## src/rtl/ctrl_pkg.sv

```systemverilog
// Shared encodings for the multicycle CPU control path: states, opcodes,
// aluop codes, datapath mux selects and the packed control word.
package ctrl_pkg;

  typedef enum logic [3:0] {
    S_FETCH    = 4'd0,
    S_DECODE   = 4'd1,
    S_MEM_ADDR = 4'd2,
    S_MEM_RD   = 4'd3,
    S_MEM_WB   = 4'd4,
    S_MEM_WR   = 4'd5,
    S_R_EXEC   = 4'd6,
    S_R_WB     = 4'd7,
    S_I_EXEC   = 4'd8,
    S_I_WB     = 4'd9,
    S_BRANCH   = 4'd10,
    S_JUMP     = 4'd11,
    S_HALT     = 4'd12
  } state_e;

  localparam logic [3:0] OP_RTYPE = 4'b0000;
  localparam logic [3:0] OP_ADDI  = 4'b0001;
  localparam logic [3:0] OP_ANDI  = 4'b0010;
  localparam logic [3:0] OP_ORI   = 4'b0011;
  localparam logic [3:0] OP_SLTI  = 4'b0100;
  localparam logic [3:0] OP_LW    = 4'b0101;
  localparam logic [3:0] OP_SW    = 4'b0110;
  localparam logic [3:0] OP_BEQ   = 4'b0111;
  localparam logic [3:0] OP_BNE   = 4'b1000;
  localparam logic [3:0] OP_J     = 4'b1001;
  localparam logic [3:0] OP_HALT  = 4'b1111;

  localparam logic [2:0] ALUOP_RTYPE = 3'b000;
  localparam logic [2:0] ALUOP_SUB   = 3'b001;
  localparam logic [2:0] ALUOP_ADD   = 3'b010;
  localparam logic [2:0] ALUOP_SLT   = 3'b011;
  localparam logic [2:0] ALUOP_AND   = 3'b100;
  localparam logic [2:0] ALUOP_OR    = 3'b101;

  localparam logic [1:0] PCSRC_ALU    = 2'b00;
  localparam logic [1:0] PCSRC_ALUOUT = 2'b01;
  localparam logic [1:0] PCSRC_JUMP   = 2'b10;

  localparam logic [1:0] ALUB_REG   = 2'b00;
  localparam logic [1:0] ALUB_FOUR  = 2'b01;
  localparam logic [1:0] ALUB_IMM   = 2'b10;
  localparam logic [1:0] ALUB_SHIMM = 2'b11;

  typedef struct packed {
    logic       pc_write;
    logic [1:0] pc_src;
    logic       i_or_d;
    logic       mem_read;
    logic       mem_write;
    logic       ir_write;
    logic       reg_dst;
    logic       mem_to_reg;
    logic       reg_write;
    logic       alu_src_a;
    logic [1:0] alu_src_b;
    logic [2:0] alu_op;
    logic       halted;
  } ctrl_t;

endpackage

```

## src/rtl/ctrl_output_decode.sv

```systemverilog
// Purely combinational mapping from FSM state and latched opcode to the
// datapath control word.
module ctrl_output_decode
  import ctrl_pkg::*;
(
  input  state_e     state_i,
  input  logic [3:0] op_i,
  input  logic       zero_i,
  input  logic       mem_ready_i,
  output ctrl_t      ctrl_o
);

  always_comb begin
    ctrl_o = '0;
    case (state_i)
      S_FETCH: begin
        ctrl_o.mem_read  = 1'b1;
        ctrl_o.i_or_d    = 1'b0;
        ctrl_o.alu_src_a = 1'b0;
        ctrl_o.alu_src_b = ALUB_FOUR;
        ctrl_o.alu_op    = ALUOP_ADD;
        ctrl_o.pc_src    = PCSRC_ALU;
        ctrl_o.ir_write  = mem_ready_i;
        ctrl_o.pc_write  = mem_ready_i;
      end
      S_DECODE: begin
        ctrl_o.alu_src_a = 1'b0;
        ctrl_o.alu_src_b = ALUB_SHIMM;
        ctrl_o.alu_op    = ALUOP_ADD;
      end
      S_MEM_ADDR: begin
        ctrl_o.alu_src_a = 1'b1;
        ctrl_o.alu_src_b = ALUB_IMM;
        ctrl_o.alu_op    = ALUOP_ADD;
      end
      S_MEM_RD: begin
        ctrl_o.mem_read = 1'b1;
        ctrl_o.i_or_d   = 1'b1;
      end
      S_MEM_WB: begin
        ctrl_o.reg_write  = 1'b1;
        ctrl_o.mem_to_reg = 1'b1;
      end
      S_MEM_WR: begin
        ctrl_o.mem_write = 1'b1;
        ctrl_o.i_or_d    = 1'b1;
      end
      S_R_EXEC: begin
        ctrl_o.alu_src_a = 1'b1;
        ctrl_o.alu_src_b = ALUB_REG;
        ctrl_o.alu_op    = ALUOP_RTYPE;
      end
      S_R_WB: begin
        ctrl_o.reg_write = 1'b1;
        ctrl_o.reg_dst   = 1'b1;
      end
      S_I_EXEC: begin
        ctrl_o.alu_src_a = 1'b1;
        ctrl_o.alu_src_b = ALUB_IMM;
        case (op_i)
          OP_ANDI: ctrl_o.alu_op = ALUOP_AND;
          OP_ORI:  ctrl_o.alu_op = ALUOP_OR;
          OP_SLTI: ctrl_o.alu_op = ALUOP_SLT;
          default: ctrl_o.alu_op = ALUOP_ADD;
        endcase
      end
      S_I_WB: begin
        ctrl_o.reg_write = 1'b1;
      end
      S_BRANCH: begin
        ctrl_o.alu_src_a = 1'b1;
        ctrl_o.alu_src_b = ALUB_REG;
        ctrl_o.alu_op    = ALUOP_SUB;
        ctrl_o.pc_src    = PCSRC_ALUOUT;
        ctrl_o.pc_write  = ((op_i == OP_BEQ) && zero_i) || ((op_i == OP_BNE) && !zero_i);
      end
      S_JUMP: begin
        ctrl_o.pc_src   = PCSRC_JUMP;
        ctrl_o.pc_write = 1'b1;
      end
      S_HALT: begin
        ctrl_o.halted = 1'b1;
      end
      default: ;
    endcase
  end

endmodule

```

## src/rtl/multicycle_ctrl.sv

```systemverilog
// Main control FSM of the multicycle CPU: sequences instruction phases,
// drives datapath controls and tracks retired count and halt/illegal status.
module multicycle_ctrl
  import ctrl_pkg::*;
#(
  parameter int unsigned CNT_W = 16
) (
  input  logic             clk,
  input  logic             reset,
  input  logic [3:0]       opcode,
  input  logic             zero,
  input  logic             mem_ready,
  output logic             pc_write,
  output logic [1:0]       pc_src,
  output logic             i_or_d,
  output logic             mem_read,
  output logic             mem_write,
  output logic             ir_write,
  output logic             reg_dst,
  output logic             mem_to_reg,
  output logic             reg_write,
  output logic             alu_src_a,
  output logic [1:0]       alu_src_b,
  output logic [2:0]       alu_op,
  output logic             halted,
  output logic             illegal_op,
  output logic [3:0]       state_o,
  output logic [CNT_W-1:0] retired
);

  state_e           state_q, state_d;
  logic [3:0]       op_q;
  logic [CNT_W-1:0] retired_q;
  logic             illegal_q;
  logic             retire;
  logic             set_illegal;
  ctrl_t            ctrl;
  ctrl_t            ctrl_g;

  always_comb begin
    state_d     = state_q;
    retire      = 1'b0;
    set_illegal = 1'b0;
    case (state_q)
      S_FETCH:    if (mem_ready) state_d = S_DECODE;
      S_DECODE: begin
        case (opcode)
          OP_RTYPE:                           state_d = S_R_EXEC;
          OP_ADDI, OP_ANDI, OP_ORI, OP_SLTI:  state_d = S_I_EXEC;
          OP_LW, OP_SW:                       state_d = S_MEM_ADDR;
          OP_BEQ, OP_BNE:                     state_d = S_BRANCH;
          OP_J:                               state_d = S_JUMP;
          OP_HALT: begin
            state_d = S_HALT;
            retire  = 1'b1;
          end
          default: begin
            state_d     = S_FETCH;
            set_illegal = 1'b1;
          end
        endcase
      end
      S_MEM_ADDR: state_d = (op_q == OP_SW) ? S_MEM_WR : S_MEM_RD;
      S_MEM_RD:   if (mem_ready) state_d = S_MEM_WB;
      S_MEM_WB: begin
        state_d = S_FETCH;
        retire  = 1'b1;
      end
      S_MEM_WR: begin
        if (mem_ready) begin
          state_d = S_FETCH;
          retire  = 1'b1;
        end
      end
      S_R_EXEC:   state_d = S_R_WB;
      S_I_EXEC:   state_d = S_I_WB;
      S_R_WB, S_I_WB, S_BRANCH, S_JUMP: begin
        state_d = S_FETCH;
        retire  = 1'b1;
      end
      S_HALT:     state_d = S_HALT;
      default:    state_d = S_FETCH;
    endcase
    if (reset) begin
      state_d     = S_FETCH;
      retire      = 1'b0;
      set_illegal = 1'b0;
    end
  end

  always_ff @(posedge clk) begin
    if (reset) begin
      state_q   <= S_FETCH;
      op_q      <= '0;
      retired_q <= '0;
      illegal_q <= 1'b0;
    end else begin
      state_q <= state_d;
      if (state_q == S_DECODE) op_q <= opcode;
      if (retire) retired_q <= retired_q + CNT_W'(1);
      if (set_illegal) illegal_q <= 1'b1;
    end
  end

  ctrl_output_decode u_decode (
    .state_i     (state_q),
    .op_i        (op_q),
    .zero_i      (zero),
    .mem_ready_i (mem_ready),
    .ctrl_o      (ctrl)
  );

  // Reset masks every output combinationally so an in-flight access is dropped at once.
  assign ctrl_g = reset ? '0 : ctrl;

  assign pc_write   = ctrl_g.pc_write;
  assign pc_src     = ctrl_g.pc_src;
  assign i_or_d     = ctrl_g.i_or_d;
  assign mem_read   = ctrl_g.mem_read;
  assign mem_write  = ctrl_g.mem_write;
  assign ir_write   = ctrl_g.ir_write;
  assign reg_dst    = ctrl_g.reg_dst;
  assign mem_to_reg = ctrl_g.mem_to_reg;
  assign reg_write  = ctrl_g.reg_write;
  assign alu_src_a  = ctrl_g.alu_src_a;
  assign alu_src_b  = ctrl_g.alu_src_b;
  assign alu_op     = ctrl_g.alu_op;
  assign halted     = ctrl_g.halted;
  assign illegal_op = reset ? 1'b0 : illegal_q;
  assign state_o    = reset ? 4'd0 : state_q;
  assign retired    = reset ? '0 : retired_q;

endmodule

```

## config.mk

```make
export PLATFORM = asap7
export DESIGN_NAME = multicycle_ctrl
export DESIGN_NICKNAME = d
export VERILOG_FILES = /design/src/rtl/ctrl_pkg.sv /design/src/rtl/ctrl_output_decode.sv /design/src/rtl/multicycle_ctrl.sv
export SDC_FILE = /design/constraint.sdc
export NUM_CORES = 1
export LEC_CHECK = 0
export BUFFER_PORTS_ARGS = -buffer_cell BUFx2_ASAP7_75t_R
export CAP_MARGIN = 20
export CELL_PAD_IN_SITES_DETAIL_PLACEMENT = 1
export CELL_PAD_IN_SITES_GLOBAL_PLACEMENT = 2
export CORE_UTILIZATION = 34
export CORNER = BC
export DETAILED_ROUTE_END_ITERATION = 6
export GPL_TIMING_DRIVEN = 0
export PLACE_DENSITY = 0.86
export SETUP_SLACK_MARGIN = 10.0
export SYNTH_ARGS = -nofsm -noshare
export SYNTH_HDL_FRONTEND = slang
export SYNTH_SLANG_ARGS = --single-unit
```

## constraint.sdc

```tcl
# times in ps, capacitances in fF
create_clock -name clk -period 280 [get_ports clk]
set_clock_uncertainty 15 [all_clocks]
set_input_delay 28 -clock clk [delete_from_list [all_inputs] [get_ports clk]]
set_output_delay 28 -clock clk [all_outputs]
set_load 10 [all_outputs]
```

## asap7_excerpts/config.mk

```make
# Excerpt of asap7/config.mk
# A value set with ?= is a default, which the design's own settings replace.
export DONT_USE_CELLS          = *x1p*_ASAP7* *xp*_ASAP7*
export DONT_USE_CELLS          += SDF* ICG*
export PLACE_DENSITY ?= 0.60
export MIN_ROUTING_LAYER       ?= M2
export MIN_CLK_ROUTING_LAYER   ?= M4
export MAX_ROUTING_LAYER       ?= M7
```

## asap7_excerpts/tech.lef

```lef
# Excerpt of asap7/lef/asap7_tech_1x_201209.lef
LAYER M1
  TYPE ROUTING ;
  DIRECTION VERTICAL ;
  PITCH 0.036 ;
  WIDTH 0.018 ;
END M1
LAYER M2
  TYPE ROUTING ;
  DIRECTION HORIZONTAL ;
  WIDTH 0.018 ;
  PITCH 0.045 0.036 ;
END M2
LAYER M3
  TYPE ROUTING ;
  DIRECTION VERTICAL ;
  PITCH 0.036 ;
  WIDTH 0.018 ;
END M3
LAYER M4
  TYPE ROUTING ;
  DIRECTION HORIZONTAL ;
  PITCH 0.048 ;
  WIDTH 0.024 ;
END M4
LAYER M5
  TYPE ROUTING ;
  DIRECTION VERTICAL ;
  PITCH 0.048 ;
  WIDTH 0.024 ;
END M5
LAYER M6
  TYPE ROUTING ;
  DIRECTION HORIZONTAL ;
  PITCH 0.064 ;
  WIDTH 0.032 ;
END M6
LAYER M7
  TYPE ROUTING ;
  DIRECTION VERTICAL ;
  PITCH 0.064 ;
  WIDTH 0.032 ;
  TYPE ROUTING ;
  DIRECTION VERTICAL ;
END M7
# Excerpt of asap7/lef/asap7sc7p5t_28_R_1x_220121a.lef
SITE asap7sc7p5t
  CLASS CORE ;
  SIZE 0.054 BY 0.270 ;
END asap7sc7p5t
```

## asap7_excerpts/setRC.tcl

```tcl
# Excerpt of asap7/setRC.tcl
# Resistance in kohm and capacitance in fF, per um of wire. Final timing uses extracted values instead.
set_layer_rc -layer M2 -resistance 4.62311E-02 -capacitance 1.84542E-01
set_layer_rc -layer M3 -resistance 3.63251E-02 -capacitance 1.53955E-01
set_layer_rc -layer M4 -resistance 2.03083E-02 -capacitance 1.89434E-01
set_layer_rc -layer M5 -resistance 1.93005E-02 -capacitance 1.71593E-01
set_layer_rc -layer M6 -resistance 1.18619E-02 -capacitance 1.76146E-01
set_layer_rc -layer M7 -resistance 1.25311E-02 -capacitance 1.47030E-01
set_wire_rc -signal -resistance 3.23151E-02 -capacitance 1.73323E-01
set_wire_rc -clock -resistance 5.13971E-02 -capacitance 1.44549E-01
```

## asap7_excerpts/cells.lib

```liberty
/* Parts of the Liberty data used for synthesis and timing (excerpt, values as in the source). It
   holds, for a selection of cell families, the type with the most instances after synthesis of run
   1. It also covers part of the worst setup path after layout of run 1. Some of that path's arcs
   have their delay table, with only the index points near the path's slews and loads. Where several
   tables fit an arc's edges, the slowest sets its delay; tables that set no delay on this path are
   left out. All files have the units and conditions of the first. Other cells, attributes and
   tables are omitted. */
/* asap7/lib/NLDM/asap7sc7p5t_AO_RVT_FF_nldm_211120.lib.gz */
library (asap7sc7p5t_AO_RVT_FF_nldm_211120) {
  delay_model : table_lookup;
  capacitive_load_unit (1,ff);
  leakage_power_unit : "1pW";
  time_unit : "1ps";
  voltage_unit : "1V";
  nom_temperature : 0;
  nom_voltage : 0.77;
  operating_conditions (PVT_0P77V_0C) {
    process : 1;
    temperature : 0;
    voltage : 0.77;
  }
  lu_table_template (delay_template_7x7_x1) {
    variable_1 : input_net_transition;
    variable_2 : total_output_net_capacitance;
  }
  cell (AO21x1_ASAP7_75t_R) {
    area : 0.08748;
    pin (Y) {
      direction : output;
      function : "(A1 * A2) + (B)";
      timing () {
        related_pin : "B";
        timing_sense : positive_unate;
        timing_type : combinational;
        when : "(!A1 * A2)";
        cell_rise (delay_template_7x7_x1) {
          index_1 ("5, 10");
          index_2 ("0.72, 1.44");
          values ( \
            "10.343, 12.4777", \
            "11.8318, 13.9384" \
          );
        }
      }
    }
    pin (A1) {
      direction : input;
      capacitance : 0.620008;
      rise_capacitance : 0.620008;
      fall_capacitance : 0.611597;
    }
    pin (A2) {
      direction : input;
      capacitance : 0.634173;
      rise_capacitance : 0.634173;
      fall_capacitance : 0.634001;
    }
    pin (B) {
      direction : input;
      capacitance : 0.634463;
      rise_capacitance : 0.626818;
      fall_capacitance : 0.634463;
    }
  }
}
/* asap7/lib/NLDM/asap7sc7p5t_INVBUF_RVT_FF_nldm_220122.lib.gz */
library (asap7sc7p5t_INVBUF_RVT_FF_nldm_211120) {
  lu_table_template (delay_template_7x7_x1) {
    variable_1 : input_net_transition;
    variable_2 : total_output_net_capacitance;
  }
  cell (BUFx2_ASAP7_75t_R) {
    area : 0.0729;
    pin (Y) {
      direction : output;
      function : "A";
      timing () {
        related_pin : "A";
        timing_sense : positive_unate;
        timing_type : combinational;
        cell_fall (delay_template_7x7_x1) {
          index_1 ("5, 10, 20, 40");
          index_2 ("5.76, 11.52");
          values ( \
            "19.421, 26.363", \
            "21.0313, 27.9712", \
            "24.1683, 31.066", \
            "29.1814, 36.1697" \
          );
        }
      }
    }
    pin (A) {
      direction : input;
      capacitance : 0.577042;
      rise_capacitance : 0.577042;
      fall_capacitance : 0.576706;
    }
  }
  cell (INVx1_ASAP7_75t_R) {
    area : 0.04374;
    leakage_power () {
      value : 32.6162;
    }
    pin (Y) {
      direction : output;
      function : "!A";
      timing () {
        related_pin : "A";
        timing_sense : negative_unate;
        timing_type : combinational;
        cell_rise (delay_template_7x7_x1) {
          index_1 ("10, 20");
          index_2 ("0.72, 1.44, 2.88, 5.76");
          values ( \
            "6.61307, 8.77241, 12.5882, 20.1878", \
            "8.68634, 11.5546, 16.0743, 23.6779" \
          );
        }
      }
    }
    pin (A) {
      direction : input;
      capacitance : 0.683716;
      rise_capacitance : 0.683678;
      fall_capacitance : 0.683716;
    }
  }
}
/* asap7/lib/NLDM/asap7sc7p5t_SIMPLE_RVT_FF_nldm_211120.lib.gz */
library (asap7sc7p5t_SIMPLE_RVT_FF_nldm_250407) {
  lu_table_template (delay_template_7x7) {
    variable_1 : input_net_transition;
    variable_2 : total_output_net_capacitance;
  }
  cell (AND2x2_ASAP7_75t_R) {
    area : 0.08748;
    pin (Y) {
      direction : output;
      function : "(A * B)";
      timing () {
        related_pin : "B";
        timing_sense : positive_unate;
        timing_type : combinational;
        cell_fall (delay_template_7x7) {
          index_1 ("10, 20, 40, 80");
          index_2 ("1.44, 2.88, 5.76, 11.52");
          values ( \
            "15.5715, 17.8149, 21.6388, 28.6146", \
            "18.7696, 20.9977, 24.8384, 31.8057", \
            "23.5796, 25.9486, 29.8863, 36.932", \
            "30.38, 32.9329, 37.0757, 44.2087" \
          );
        }
      }
    }
    pin (A) {
      direction : input;
      capacitance : 0.565527;
      rise_capacitance : 0.565527;
      fall_capacitance : 0.554236;
    }
    pin (B) {
      direction : input;
      capacitance : 0.577011;
      rise_capacitance : 0.576139;
      fall_capacitance : 0.577011;
    }
  }
  cell (AND3x1_ASAP7_75t_R) {
    area : 0.08748;
    pin (Y) {
      direction : output;
      function : "(A * B * C)";
      timing () {
        related_pin : "A";
        timing_sense : positive_unate;
        timing_type : combinational;
        cell_rise (delay_template_7x7) {
          index_1 ("10, 20");
          index_2 ("0.72, 1.44");
          values ( \
            "17.3127, 19.9042", \
            "19.8466, 22.4517" \
          );
        }
      }
    }
    pin (A) {
      direction : input;
      capacitance : 0.653322;
      rise_capacitance : 0.652422;
      fall_capacitance : 0.653322;
    }
    pin (B) {
      direction : input;
      capacitance : 0.612447;
      rise_capacitance : 0.612447;
      fall_capacitance : 0.601276;
    }
    pin (C) {
      direction : input;
      capacitance : 0.645417;
      rise_capacitance : 0.645417;
      fall_capacitance : 0.633478;
    }
  }
  cell (NOR2x1_ASAP7_75t_R) {
    area : 0.08748;
    cell_leakage_power : 45.8729;
    leakage_power () {
      value : 45.8729;
    }
    pin (Y) {
      direction : output;
      function : "(!A * !B)";
    }
    pin (A) {
      direction : input;
      capacitance : 1.08944;
      rise_capacitance : 1.05275;
      fall_capacitance : 1.08944;
    }
    pin (B) {
      direction : input;
      capacitance : 1.10419;
      rise_capacitance : 1.10419;
      fall_capacitance : 1.10223;
    }
  }
  cell (OR3x1_ASAP7_75t_R) {
    area : 0.08748;
    cell_leakage_power : 72.8067;
    leakage_power () {
      value : 72.8067;
    }
    pin (Y) {
      direction : output;
      function : "(A) + (B) + (C)";
    }
    pin (A) {
      direction : input;
      capacitance : 0.653695;
      rise_capacitance : 0.653695;
      fall_capacitance : 0.652467;
    }
    pin (B) {
      direction : input;
      capacitance : 0.613187;
      rise_capacitance : 0.60146;
      fall_capacitance : 0.613187;
    }
    pin (C) {
      direction : input;
      capacitance : 0.646268;
      rise_capacitance : 0.633163;
      fall_capacitance : 0.646268;
    }
  }
}
/* asap7/lib/NLDM/asap7sc7p5t_SEQ_RVT_FF_nldm_220123.lib */
library (asap7sc7p5t_SEQ_RVT_FF_nldm_220123) {
  lu_table_template (delay_template_7x7) {
    variable_1 : input_net_transition;
    variable_2 : total_output_net_capacitance;
  }
  cell (DFFHQNx1_ASAP7_75t_R) {
    area : 0.2916;
    leakage_power () {
      value : 150.698;
    }
    pin (QN) {
      direction : output;
      function : "IQN";
      timing () {
        related_pin : "CLK";
        timing_sense : non_unate;
        timing_type : rising_edge;
        cell_fall (delay_template_7x7) {
          index_1 ("10, 20, 40");
          index_2 ("1.44, 2.88");
          values ( \
            "37.3171, 43.095", \
            "40.0331, 45.8049", \
            "43.9543, 49.7248" \
          );
        }
      }
    }
    pin (CLK) {
      direction : input;
      capacitance : 0.52201;
      rise_capacitance : 0.517449;
      fall_capacitance : 0.52201;
    }
    pin (D) {
      direction : input;
      capacitance : 0.62135;
      rise_capacitance : 0.62135;
      fall_capacitance : 0.619256;
    }
    ff (IQN,IQNN) {
      clocked_on : "CLK";
      next_state : "!D";
    }
  }
}
```

======== The excerpt's cells in the synthesized netlist of run 1 ========
instances and area
  library cell      number  total area (um2)
  NOR2x1            30      2.624
  DFFHQNx1          25      7.290
  OR3x1             20      1.750
  INVx1             20      0.875
  AND3x1            18      1.575
  AND2x2            15      1.312
  BUFx2             11      0.802
  AO21x1            8       0.700
  other types (22)  87      9.973
  total             234     26.900

======== Cell delays on the worst setup path of the routed design of run 1 ========
With extracted wires. A load is pins plus wire; the timer also models wire resistance, so a delay can differ from the table's value at that load.
start of the path
  path type ............................... reg2out
  clock arrival at the launching flip-flop .. 36.6 ps
arc by arc
  library cell  arc      edges       wire delay to the input (ps)  slew at the input (ps)  fanout  output load (fF)  cell delay (ps)
  DFFHQNx1      CLK->QN  rise->fall  0.0                           32.1                    2       1.52              42.7
  BUFx2         A->Y     fall->fall  0.1                           17.8                    10      10.43             28.5
  AND2x2        B->Y     fall->fall  1.1                           30.9                    5       3.87              24.8
  INVx1         A->Y     fall->rise  0.5                           14.3                    3       2.13              11.9
  AND3x1        A->Y     rise->rise  0.1                           16.3                    1       0.69              18.8
  AO21x1        B->Y     rise->rise  0.0                           9.0                     1       0.66              11.4
  AND2x2        B->Y     rise->rise  0.1                           7.6                     1       1.01              14.5
  BUFx2         A->Y     rise->rise  0.1                           7.5                     1       10.15             25.4
end of the path
  arrival ................................. 217.5 ps
  data required time ...................... 237.0 ps
  slack ................................... 19.5 ps

==> results of run 1 <==
stage by stage:
stage	instance area (um^2)	total power [mW]
2_1_floorplan	26.9	0.498
3_3_place_gp	31.9	0.551
3_5_place_dp	31.9	0.551
4_1_cts	32.3	0.612
5_1_grt	32.3	0.628
6_report	32.3	0.609
area by class of cell:
type                            count  share of cell area
Multi-Input combinational cell    172               0.530
Buffer                             16              0.0474
Sequential cell                    25               0.226
Clock buffer                        4             0.00903
Inverter                           21              0.0298
Timing Repair Buffer               44              0.0998
Tap cell                           64              0.0578
state kept, by name, indices dropped and copies added (netlist names):
signal and flops:
illegal_q 1, op_q 4, state_q 4, retired_q 16
Yosys cell counts:
| master | n |
|---|---|
| NOR2x1 | 30 |
| DFFHQNx1 | 25 |
| INVx1 | 20 |
| OR3x1 | 20 |
| AND3x1 | 18 |
| AND2x2 | 15 |
| OAI21x1 | 13 |
| OA211x2 | 12 |
| BUFx2 | 11 |
| NAND2x1 | 9 |
| OA21x2 | 9 |
| AO21x1 | 8 |
| AOI21x1 | 6 |
| OR2x2 | 5 |
| AND3x2 | 4 |
| AND4x1 | 4 |
| XNOR2x2 | 4 |
| OR4x1 | 3 |
| OR5x1 | 3 |
| AND5x1 | 2 |
| BUFx3 | 2 |
| BUFx6f | 2 |
| XOR2x2 | 2 |
| AND3x4 | 1 |
| AO22x1 | 1 |
| AO32x1 | 1 |
| AO33x2 | 1 |
| BUFx12f | 1 |
| INVx3 | 1 |
| NOR2x2 | 1 |
worst min-delay path by stage:
stage | start | to | slack, ps | cells past startpoint
finish | opcode[1] | op_q[1]$_SDFFE_PP0P_ | 0.06 | 2
global route | opcode[1] | op_q[1]$_SDFFE_PP0P_ | 0.8 | 2
CTS | opcode[1] | op_q[1]$_SDFFE_PP0P_ | 0.6 | 2
detailed placement | retired_q[9]$_SDFFE_PP0P_ | retired_q[9]$_SDFFE_PP0P_ | 27 | 1
global placement | retired_q[9]$_SDFFE_PP0P_ | retired_q[9]$_SDFFE_PP0P_ | 26 | 1
floorplan | retired_q[9]$_SDFFE_PP0P_ | retired_q[9]$_SDFFE_PP0P_ | 24 | 1
metal layers:
metal / global-route usage / part of all wire
M7: 0 / 0
M6: 0 / 0
M5: 0.0191 / 0.032
M4: 0.0164 / 0.063
M3: 0.122 / 0.47
M2: 0.154 / 0.43
cell families (layout without fill, tap and decap cells):
family,after synthesis,count (layout)
flops,25,25
compound gates,51,51
xor+xnor,6,6
buf+inv,37,85
simple gates,115,115
repair_timing:
item / CTS / global route
pin swaps: 0 / 0
cloned: 0 / 0
gates resized for setup: 0 / 1
endpoints found under the hold margin: 0 / 0
setup endpoints to repair: 1 / 2
setup buffers: 1 / 0
report_power, final:
part | leakage [nW] | internal (mW) | total [mW] | switching (mW)
combinational | 16.9 | 0.147 | 0.360 | 0.213
clock | 0.174 | 0.0193 | 0.0617 | 0.0425
sequential | 4.10 | 0.166 | 0.188 | 0.0213
==> metrics.md, run 1 <==
| Metric | Value |
|---|---|
| Worst setup path start | `state_q[1]$_SDFFE_PP0P_` |
| Fin cells | `346` |
| Cells along the critical path | `BUFx2, AND2x2, INVx1, AND3x1, AO21x1, AND2x2, BUFx2` |
| Post-synth cell types | `30` |
| Critical-path top delay cell | `DFFHQNx1` |
| Fillers | `548` |
| Clock Latency Late Sink | `37 ps` |
| Gate count of the mapped netlist | `234` |
| Hold crit path type | `in -> reg` |
| Final worst slack | `19.5 ps` |
| FF+latch count, synth | `25` |
| WP data arrival | `218 ps` |
| Drt first pass iters | `4` |
| Synth Net Count | `242` |
| Vias in the first global route | `2103` |
| MaxCap Viol Count | `0` |
| Max-Slew Margin vs Limit | `0.851` |
| Hold Fails Final Rpt | `0` |
| Iteration-0 DRC Markers | `28` |
| Status | `complete, no violations` |
| XOR/XNOR Fraction of Synth Area | `0.0358` |
| Area share of fa/ha/maj cells after synthesis | `0` |
| Nets | `291` |
| Period utilization | `0.931` |
| Crit path capture | `reg_write` |
| Area of the multi-input gates | `17.1 um^2` |
| Pre-CTS setup slack | `49.1 ps` |
| Maximum vdd drop | `4.39 mV` |
| Antenna cells | `0` |
| Root Driver | `BUFx2` |
| Clock slew at reported path FFs | `32 ps` |
| Num CTS Buffers | `3` |
| Sequential area share after synthesis | `0.271` |
| Wirelength, routed | `621 um` |
| Via count | `2221` |
| Ranking of synthesized cells by area | `DFFHQNx1 (27%), NOR2x1 (9.8%), OR3x1 (6.5%), AND3x1 (5.9%), OAI21x1 (5.6%)` |
| Lkg Pwr | `21.1 nW` |
| TritonCTS Sinks | `25` |
| Largest family of logic cells by synthesized area | `simple AND/OR/NAND/NOR gates` |
| Core Util, Final | `0.422` |
| Core Region | `76.5 um^2` |
| Largest net degree at the start of global routing | `14` |
| R2r setup slk | `48 ps` |
| Ys Warns | `1` |
| Fmax | `3840 MHz` |
| Area growth syn-to-layout | `20.1%` |
| Row cnt | `32` |
| Routability Congestion | `0.515` |
| Total GRT Usage | `0.0641` |
| Peak per-stage delay on the critical path | `43 ps` |
| Hpwl dp | `500 um` |
| Routed WL per cell | `1.79 um` |
| Crit Path Class | `reg -> out` |
| Starting Density | `0.352` |
| Post-synth top area share | `0.271` |
| Most common cell after layout, fill and taps aside | `BUFx2` |
| Worst R2R End | `retired_q[4]$_SDFFE_PP0P_` |
| CP Buf/Inv Count | `3` |
| Final Slew Violations | `0` |
| First-pass GRT wire length | `1010 um` |
| Complex-gate fraction of the synthesized area | `0.209` |
| Worst-margin pin slew | `47.6 ps` |
| CP Data Required Time | `237 ps` |
| Routed wl M3 | `291 um` |
| Worst path top cell family by delay | `buffers and inverters` |
| Final min period | `261 ps` |
| Critical path depth | `7` |
| Hold_ws | `0.0592 ps` |
| Die ar. | `119 um^2` |
| Die height | `10.9 um` |
| Routed Antenna Nets | `0` |
| IO Port Bufs | `43` |
| Pwr/cell area | `18900 mW/mm^2` |
| Residual DRC | `0` |
| WL M4 | `39 um` |
| Hold-fix buffers, CTS | `0` |
| CTS max path bufs | `2` |
| RSZ-0062 raised after global routing | `no` |
| Sequential cell area | `7.29 um^2` |
| I/O Pins | `46` |
| Via/cell ratio | `6.42` |
| Grt total ovfl | `0` |
| Setup-failing EPs final | `0` |
| M2 Routed Length | `269 um` |
| Area leader, netlist | `DFFHQNx1` |
| Reg2reg start | `state_q[0]$_SDFFE_PP0P_` |
| R2R cell count | `9` |
| Die width | `10.9 um` |
| Setup crit start kind | `flop` |
| Commonest non-fill, non-tap cells in the layout | `BUFx2 (58), NOR2x1 (30), DFFHQNx1 (25)` |
| CTS tree | `built` |
| Total negative setup slack | `0 ps` |
| Share of post-route cells with drive strength above 1 | `0.426` |
| Post-Syn Area | `26.9 um^2` |
| Crit-path max FO | `10` |
| Avg Cell Area, Syn | `0.115 um^2` |
| Simple-gate share of the synthesized area | `0.392` |
| Worst Setup End Kind | `output pin` |
| Max H-tree Level | `1` |
| Placed Cells | `341` |
Note: power is estimated with default switching activity, not from simulation.
==> inputs of run 2 (changes only) <==
--- a/config.mk
+++ b/config.mk
@@ -9,6 +9,7 @@
 export CAP_MARGIN = 20
 export CELL_PAD_IN_SITES_DETAIL_PLACEMENT = 1
 export CELL_PAD_IN_SITES_GLOBAL_PLACEMENT = 2
+export CORE_ASPECT_RATIO = 1.5
 export CORE_UTILIZATION = 34
 export CORNER = BC
 export DETAILED_ROUTE_END_ITERATION = 6
==> metrics.md, run 2 (synthesis results as in run 1) <==
| Metric | Value |
|---|---|
| Post-route design area | `33.4 um^2 (+3.4%)` |
| Core Region | `78.1 um^2 (+2.1%)` |
| Die ar. | `119 um^2 (+0.62%)` |
| R2r setup slk | `46 ps (-2 ps)` |
| Largest registers | `retired_q: 16 flops, op_q: 4 flops, state_q: 4 flops` |
| Crit-path max FO | `10 (unchanged)` |
| Root Driver | `BUFx4` |
| Hold Crit Start | `reset` |
| Hold Fails Final Rpt | `0 (unchanged)` |
| Fin cells | `364 (+5.2%)` |
| Placed Cells | `357 (+4.7%)` |
| Clock slew at reported path FFs | `22 ps (-10 ps)` |
| Die height | `12.9 um (+18%)` |
| Hold crit path type | `in -> reg` |
| Hold Path Depth | `3 (+1)` |
| Top reg by flops | `retired_q` |
| Pwr/cell area | `20100 mW/mm^2 (+6.7%)` |
| Status | `complete, no violations` |
| Total negative setup slack | `0 ps (unchanged)` |
| Clock Latency Late Sink | `41 ps (+4 ps)` |
| Placed Area | `32.4 um^2 (+1.5%)` |
| Starting Density | `0.344 (-0.00735)` |
| Wirelength, routed | `657 um (+5.8%)` |
| CTS tree | `built` |
| Commonest non-fill, non-tap cells in the layout | `BUFx2 (55), NOR2x1 (30), DFFHQNx1 (24)` |
| MaxCap Viol Count | `0 (unchanged)` |
| Nets | `293 (+0.69%)` |
| Total power | `0.672 mW (+10%)` |
| Final Slew Violations | `0 (unchanged)` |
| Antenna cells | `0 (unchanged)` |
| Max reg flops | `16 (unchanged)` |
| Via/cell ratio | `6.05 (-5.7%)` |
| Max-Slew Margin vs Limit | `0.852 (about the same)` |
| WP data arrival | `219 ps (about the same)` |
| First-pass GRT wire length | `1080 um (+7.0%)` |
| I/O Pins | `46 (unchanged)` |
| Maximum vdd drop | `4.16 mV (-5.2%)` |
| CP Data Required Time | `237 ps (about the same)` |
| Final min period | `262 ps (+1.47 ps)` |
| Share of post-route cells with drive strength above 1 | `0.433 (+0.00757)` |
| Crit Path Class | `reg -> out` |
| TritonCTS Sinks | `25 (unchanged)` |
| R2R cell count | `8 (-1)` |
| Reg2reg start | `state_q[1]$_SDFFE_PP0P_` |
| Largest net degree at the start of global routing | `16 (+2)` |
| Routed Antenna Nets | `0 (unchanged)` |
| RSZ-0062 raised after global routing | `no` |
| Residual DRC | `0 (unchanged)` |
| Hold Path Sink | `retired_q[11]$_SDFFE_PP0P_` |
| Worst-margin pin slew | `47.4 ps (-0.211 ps)` |
| Drt first pass iters | `3 (-1)` |
| Vias in the first global route | `2278 (+8.3%)` |
| Hold_ws | `1.53 ps (+1.47 ps)` |
| IO Port Bufs | `43 (unchanged)` |
| Via count | `2204 (-0.77%)` |
| Max H-tree Level | `1 (unchanged)` |
| Hpwl dp | `526 um (+5.3%)` |
| CTS max path bufs | `2 (unchanged)` |
| Routed WL per cell | `1.80 um (+0.57%)` |
| Setup-failing EPs final | `0 (unchanged)` |
| Worst R2R End | `retired_q[10]$_SDFFE_PP0P_` |
| Row cnt | `40 (+25%)` |
| Worst Setup End Kind | `output pin` |
| Final worst slack | `18.0 ps (-1.47 ps)` |
| Grt total ovfl | `0 (unchanged)` |
| Routability Congestion | `0.536 (+4.0%)` |
| Period utilization | `0.936 (+0.00524)` |
| Num CTS Buffers | `3 (unchanged)` |
| Most common cell after layout, fill and taps aside | `BUFx2` |
| Pre-CTS setup slack | `46.2 ps (-2.92 ps)` |
| Iteration-0 DRC Markers | `42 (+50%)` |
| Die width | `9.26 um (-15%)` |
| Core Util, Final | `0.427 (+0.00517)` |
| Lkg Pwr | `21.8 nW (+3.2%)` |
| Total GRT Usage | `0.0695 (+0.00541)` |
| Setup crit start kind | `flop` |
| Area growth syn-to-layout | `24.1%` |
| Fmax | `3820 MHz (-0.56%)` |
==> run 2: cell count changes in the layout (fill, tap and decap cells not counted), sizes merged <==
cell	change
BUF	+2
==> run 2: critical path, stage by stage (launching register included) <==
cell and delay [ps]:
DFFHQNx1 49, BUFx2 32, AND2x2 26, AND2x2 19
OA211x2 22, BUFx2 26
==> run 2: timing repair <==
item | CTS | global route
hold endpoints to repair | 2 | 0
setup buffers | 1 | 0
gates resized for setup | 1 | 2
hold buffers | 2 | 0
pin swaps | 0 | 0
setup endpoints to repair | 2 | 2
==> run 2: final cells by class <==
| class | instances | area [um^2] |
|---|---|---|
| timing repair buffer | 46 | 3.37 |
| sequential | 25 | 7.30 |
| fill | 559 | 44.8 |
| inverter | 21 | 0.962 |
| multi-input combinational | 172 | 17.1 |
| tap | 80 | 2.33 |
| buffer | 16 | 1.55 |
| clock buffer | 4 | 0.744 |
==> run 2: report_power, final <==
group          leakage [nW]  internal, mW  switching (mW)
Sequential             4.15         0.166          0.0222
Combinational          17.0         0.148           0.216
Clock                 0.685        0.0733          0.0466
Total                  21.8         0.388           0.285
==> run 2: metal layers <==
| layer | vias up | wire length (um) | track usage |
|---|---|---|---|
| M1 | 905 | - | - |
| M2 | 1203 | 233 | 0.127 |
| M3 | 70 | 373 | 0.170 |
| M4 | 26 | 28 | 0.0142 |
| M5 | 0 | 20 | 0.0212 |
| M6 | 0 | 0 | 0 |
| M7 | - | 0 | 0 |
==> run 2: worst max path at each step <==
stage                                       start                         end  slack (ps)  cells past startpoint
final                     state_q[0]$_SDFFE_PP0P_                alu_src_b[1]          18                      5
after global routing      state_q[3]$_SDFFE_PP0P_                     reg_dst          13                      6
after CTS                 state_q[1]$_SDFFE_PP0P_                   reg_write          15                      7
after detailed placement  state_q[0]$_SDFFE_PP0P_  retired_q[10]$_SDFFE_PP0P_          46                      8
after global placement    state_q[0]$_SDFFE_PP0P_  retired_q[10]$_SDFFE_PP0P_          45                      8
after floorplan           state_q[2]$_SDFFE_PP0P_                    pc_write          45                      4
==> inputs of run 3 (changes only) <==
--- a/config.mk
+++ b/config.mk
@@ -13,7 +13,6 @@
 export CORE_UTILIZATION = 34
 export CORNER = BC
 export DETAILED_ROUTE_END_ITERATION = 6
-export GPL_TIMING_DRIVEN = 0
 export PLACE_DENSITY = 0.86
 export SETUP_SLACK_MARGIN = 10.0
 export SYNTH_ARGS = -nofsm -noshare
==> metrics.md, run 3 (synthesis results as in run 1) <==
| Metric | Value |
|---|---|
| Routability Congestion | `0.546 (+1.8%)` |
| Routed Antenna Nets | `0 (unchanged)` |
| Nets | `285 (-2.7%)` |
| Grt total ovfl | `0 (unchanged)` |
| Largest registers | `retired_q: 16 flops, op_q: 4 flops, state_q: 4 flops` |
| Die width | `9.26 um (unchanged)` |
| CTS tree | `built` |
| Clock slew at reported path FFs | `21 ps (about the same)` |
| Maximum vdd drop | `3.13 mV (-25%)` |
| Max reg flops | `16 (unchanged)` |
| Hpwl dp | `512 um (-2.7%)` |
| Largest net degree at the start of global routing | `27 (+11)` |
| Starting Density | `0.344 (unchanged)` |
| Peak per-stage delay on the critical path | `60 ps (+11 ps)` |
| Residual DRC | `0 (unchanged)` |
| Crit-path max FO | `12 (+2)` |
| Row cnt | `40 (unchanged)` |
| Num CTS Buffers | `3 (unchanged)` |
| Critical-path top delay cell | `DFFHQNx2` |
| Crit Path Class | `reg -> out` |
| First-pass GRT wire length | `1050 um (-2.3%)` |
| Hold crit path type | `in -> reg` |
| I/O Pins | `46 (unchanged)` |
| Status | `complete, no violations` |
| Final Slew Violations | `0 (unchanged)` |
| Fmax | `3800 MHz (-0.33%)` |
| Share of post-route cells with drive strength above 1 | `0.417 (-0.0164)` |
| Antenna cells | `0 (unchanged)` |
| CTS max path bufs | `2 (unchanged)` |
| Core Region | `78.1 um^2 (unchanged)` |
| Top reg by flops | `retired_q` |
| Drt first pass iters | `4 (+1)` |
| WP data arrival | `220 ps (about the same)` |
| Area growth syn-to-layout | `20.1%` |
| Via/cell ratio | `6.07 (+0.30%)` |
| CP Data Required Time | `237 ps (about the same)` |
| Hold Fails Final Rpt | `0 (unchanged)` |
| Die ar. | `119 um^2 (unchanged)` |
| Clock Latency Late Sink | `41 ps (about the same)` |
| R2r setup slk | `46 ps (about the same)` |
| Pre-CTS setup slack | `41.6 ps (-4.57 ps)` |
| Setup-failing EPs final | `0 (unchanged)` |
| Via count | `2162 (-1.9%)` |
| Cells along the critical path | `INVx1, OR3x1, OR3x1, INVx1, BUFx2` |
| IO Port Bufs | `45 (+4.7%)` |
| Root Driver | `BUFx4` |
| MaxCap Viol Count | `0 (unchanged)` |
| Final min period | `263 ps (+0.876 ps)` |
| Max H-tree Level | `1 (unchanged)` |
| Total negative setup slack | `0 ps (unchanged)` |
| Worst-margin pin slew | `57.4 ps (+10.0 ps)` |
| Routed WL per cell | `1.79 um (-0.71%)` |
| Max-Slew Margin vs Limit | `0.821 (-0.0314)` |
| Lkg Pwr | `20.4 nW (-6.7%)` |
| Worst Setup End Kind | `output pin` |
| Vias in the first global route | `2235 (-1.9%)` |
| Wirelength, routed | `638 um (-2.9%)` |
| RSZ-0062 raised after global routing | `no` |
| Period utilization | `0.939 (+0.00313)` |
| Total GRT Usage | `0.0681 (-0.00137)` |
| Total power | `0.628 mW (-6.5%)` |
| Final worst slack | `17.1 ps (-0.876 ps)` |
| Pwr/cell area | `19400 mW/mm^2 (-3.4%)` |
| Commonest non-fill, non-tap cells in the layout | `BUFx2 (47), NOR2x1 (30), DFFHQNx1 (23)` |
| Die height | `12.9 um (unchanged)` |
| Iteration-0 DRC Markers | `44 (+4.8%)` |
| Most common cell after layout, fill and taps aside | `BUFx2` |
| TritonCTS Sinks | `25 (unchanged)` |
| Setup crit start kind | `flop` |
| Postcts setup bufs | `0 (-1)` |
==> run 3: repair_timing <==
item,CTS,global route
hold buffers,2,0
pin swaps,0,0
gates resized for setup,1,1
hold endpoints to repair,2,0
setup endpoints to repair,2,1
==> run 3: cell type report <==
class	count	area [um^2]
timing repair buffer	54	4.04
clock buffer	4	0.539
inverter	21	0.948
tap	80	2.33
fill	533	45.8
sequential	25	7.32
multi-input combinational	172	17.1
==> run 3: critical path: cells and delay by family, from the launching register on <==
kind,cells,cell delay [ps]
buffers and inverters,3,63
DFF,1,60
and+or+nand+nor,2,53
==> run 3: final timing paths <==
check / start / endpoint / cells after the start
worst max-delay path: state_q[3]$_SDFFE_PP0P_ / reg_dst / 5
worst min-delay path: reset / state_q[2]$_SDFFE_PP0P_ / 3
worst max register to register: state_q[0]$_SDFFE_PP0P_ / retired_q[9]$_SDFFE_PP0P_ / 6
worst min register to register: retired_q[9]$_SDFFE_PP0P_ / retired_q[9]$_SDFFE_PP0P_ / 1
==> run 3: per-layer routing <==
metal | track usage | routed length, um | up-vias
M7 | 0 | 0 | -
M6 | 0 | 0 | 0
M5 | 0.0265 | 28 | 0
M4 | 0.0159 | 38 | 31
M3 | 0.162 | 355 | 92
M2 | 0.123 | 216 | 1150
M1 | - | - | 889
==> run 3: metrics by stage <==
stage           util  std cells  hold WS [ps]  cell area, um^2
6_report       0.413        356          4.49             32.3
5_1_grt        0.413        356          4.19             32.3
4_1_cts        0.413        356          3.55             32.3
3_5_place_dp   0.404        350          25.1             31.6
3_3_place_gp   0.404        350          25.0             31.6
2_1_floorplan      -        234          23.6             26.9
==> run 3: power breakdown <==
part | switching (mW) | internal (mW) | total (mW)
combinational | 0.207 | 0.134 | 0.341
sequential | 0.0250 | 0.167 | 0.192
clock | 0.0446 | 0.0500 | 0.0946
total | 0.276 | 0.352 | 0.628
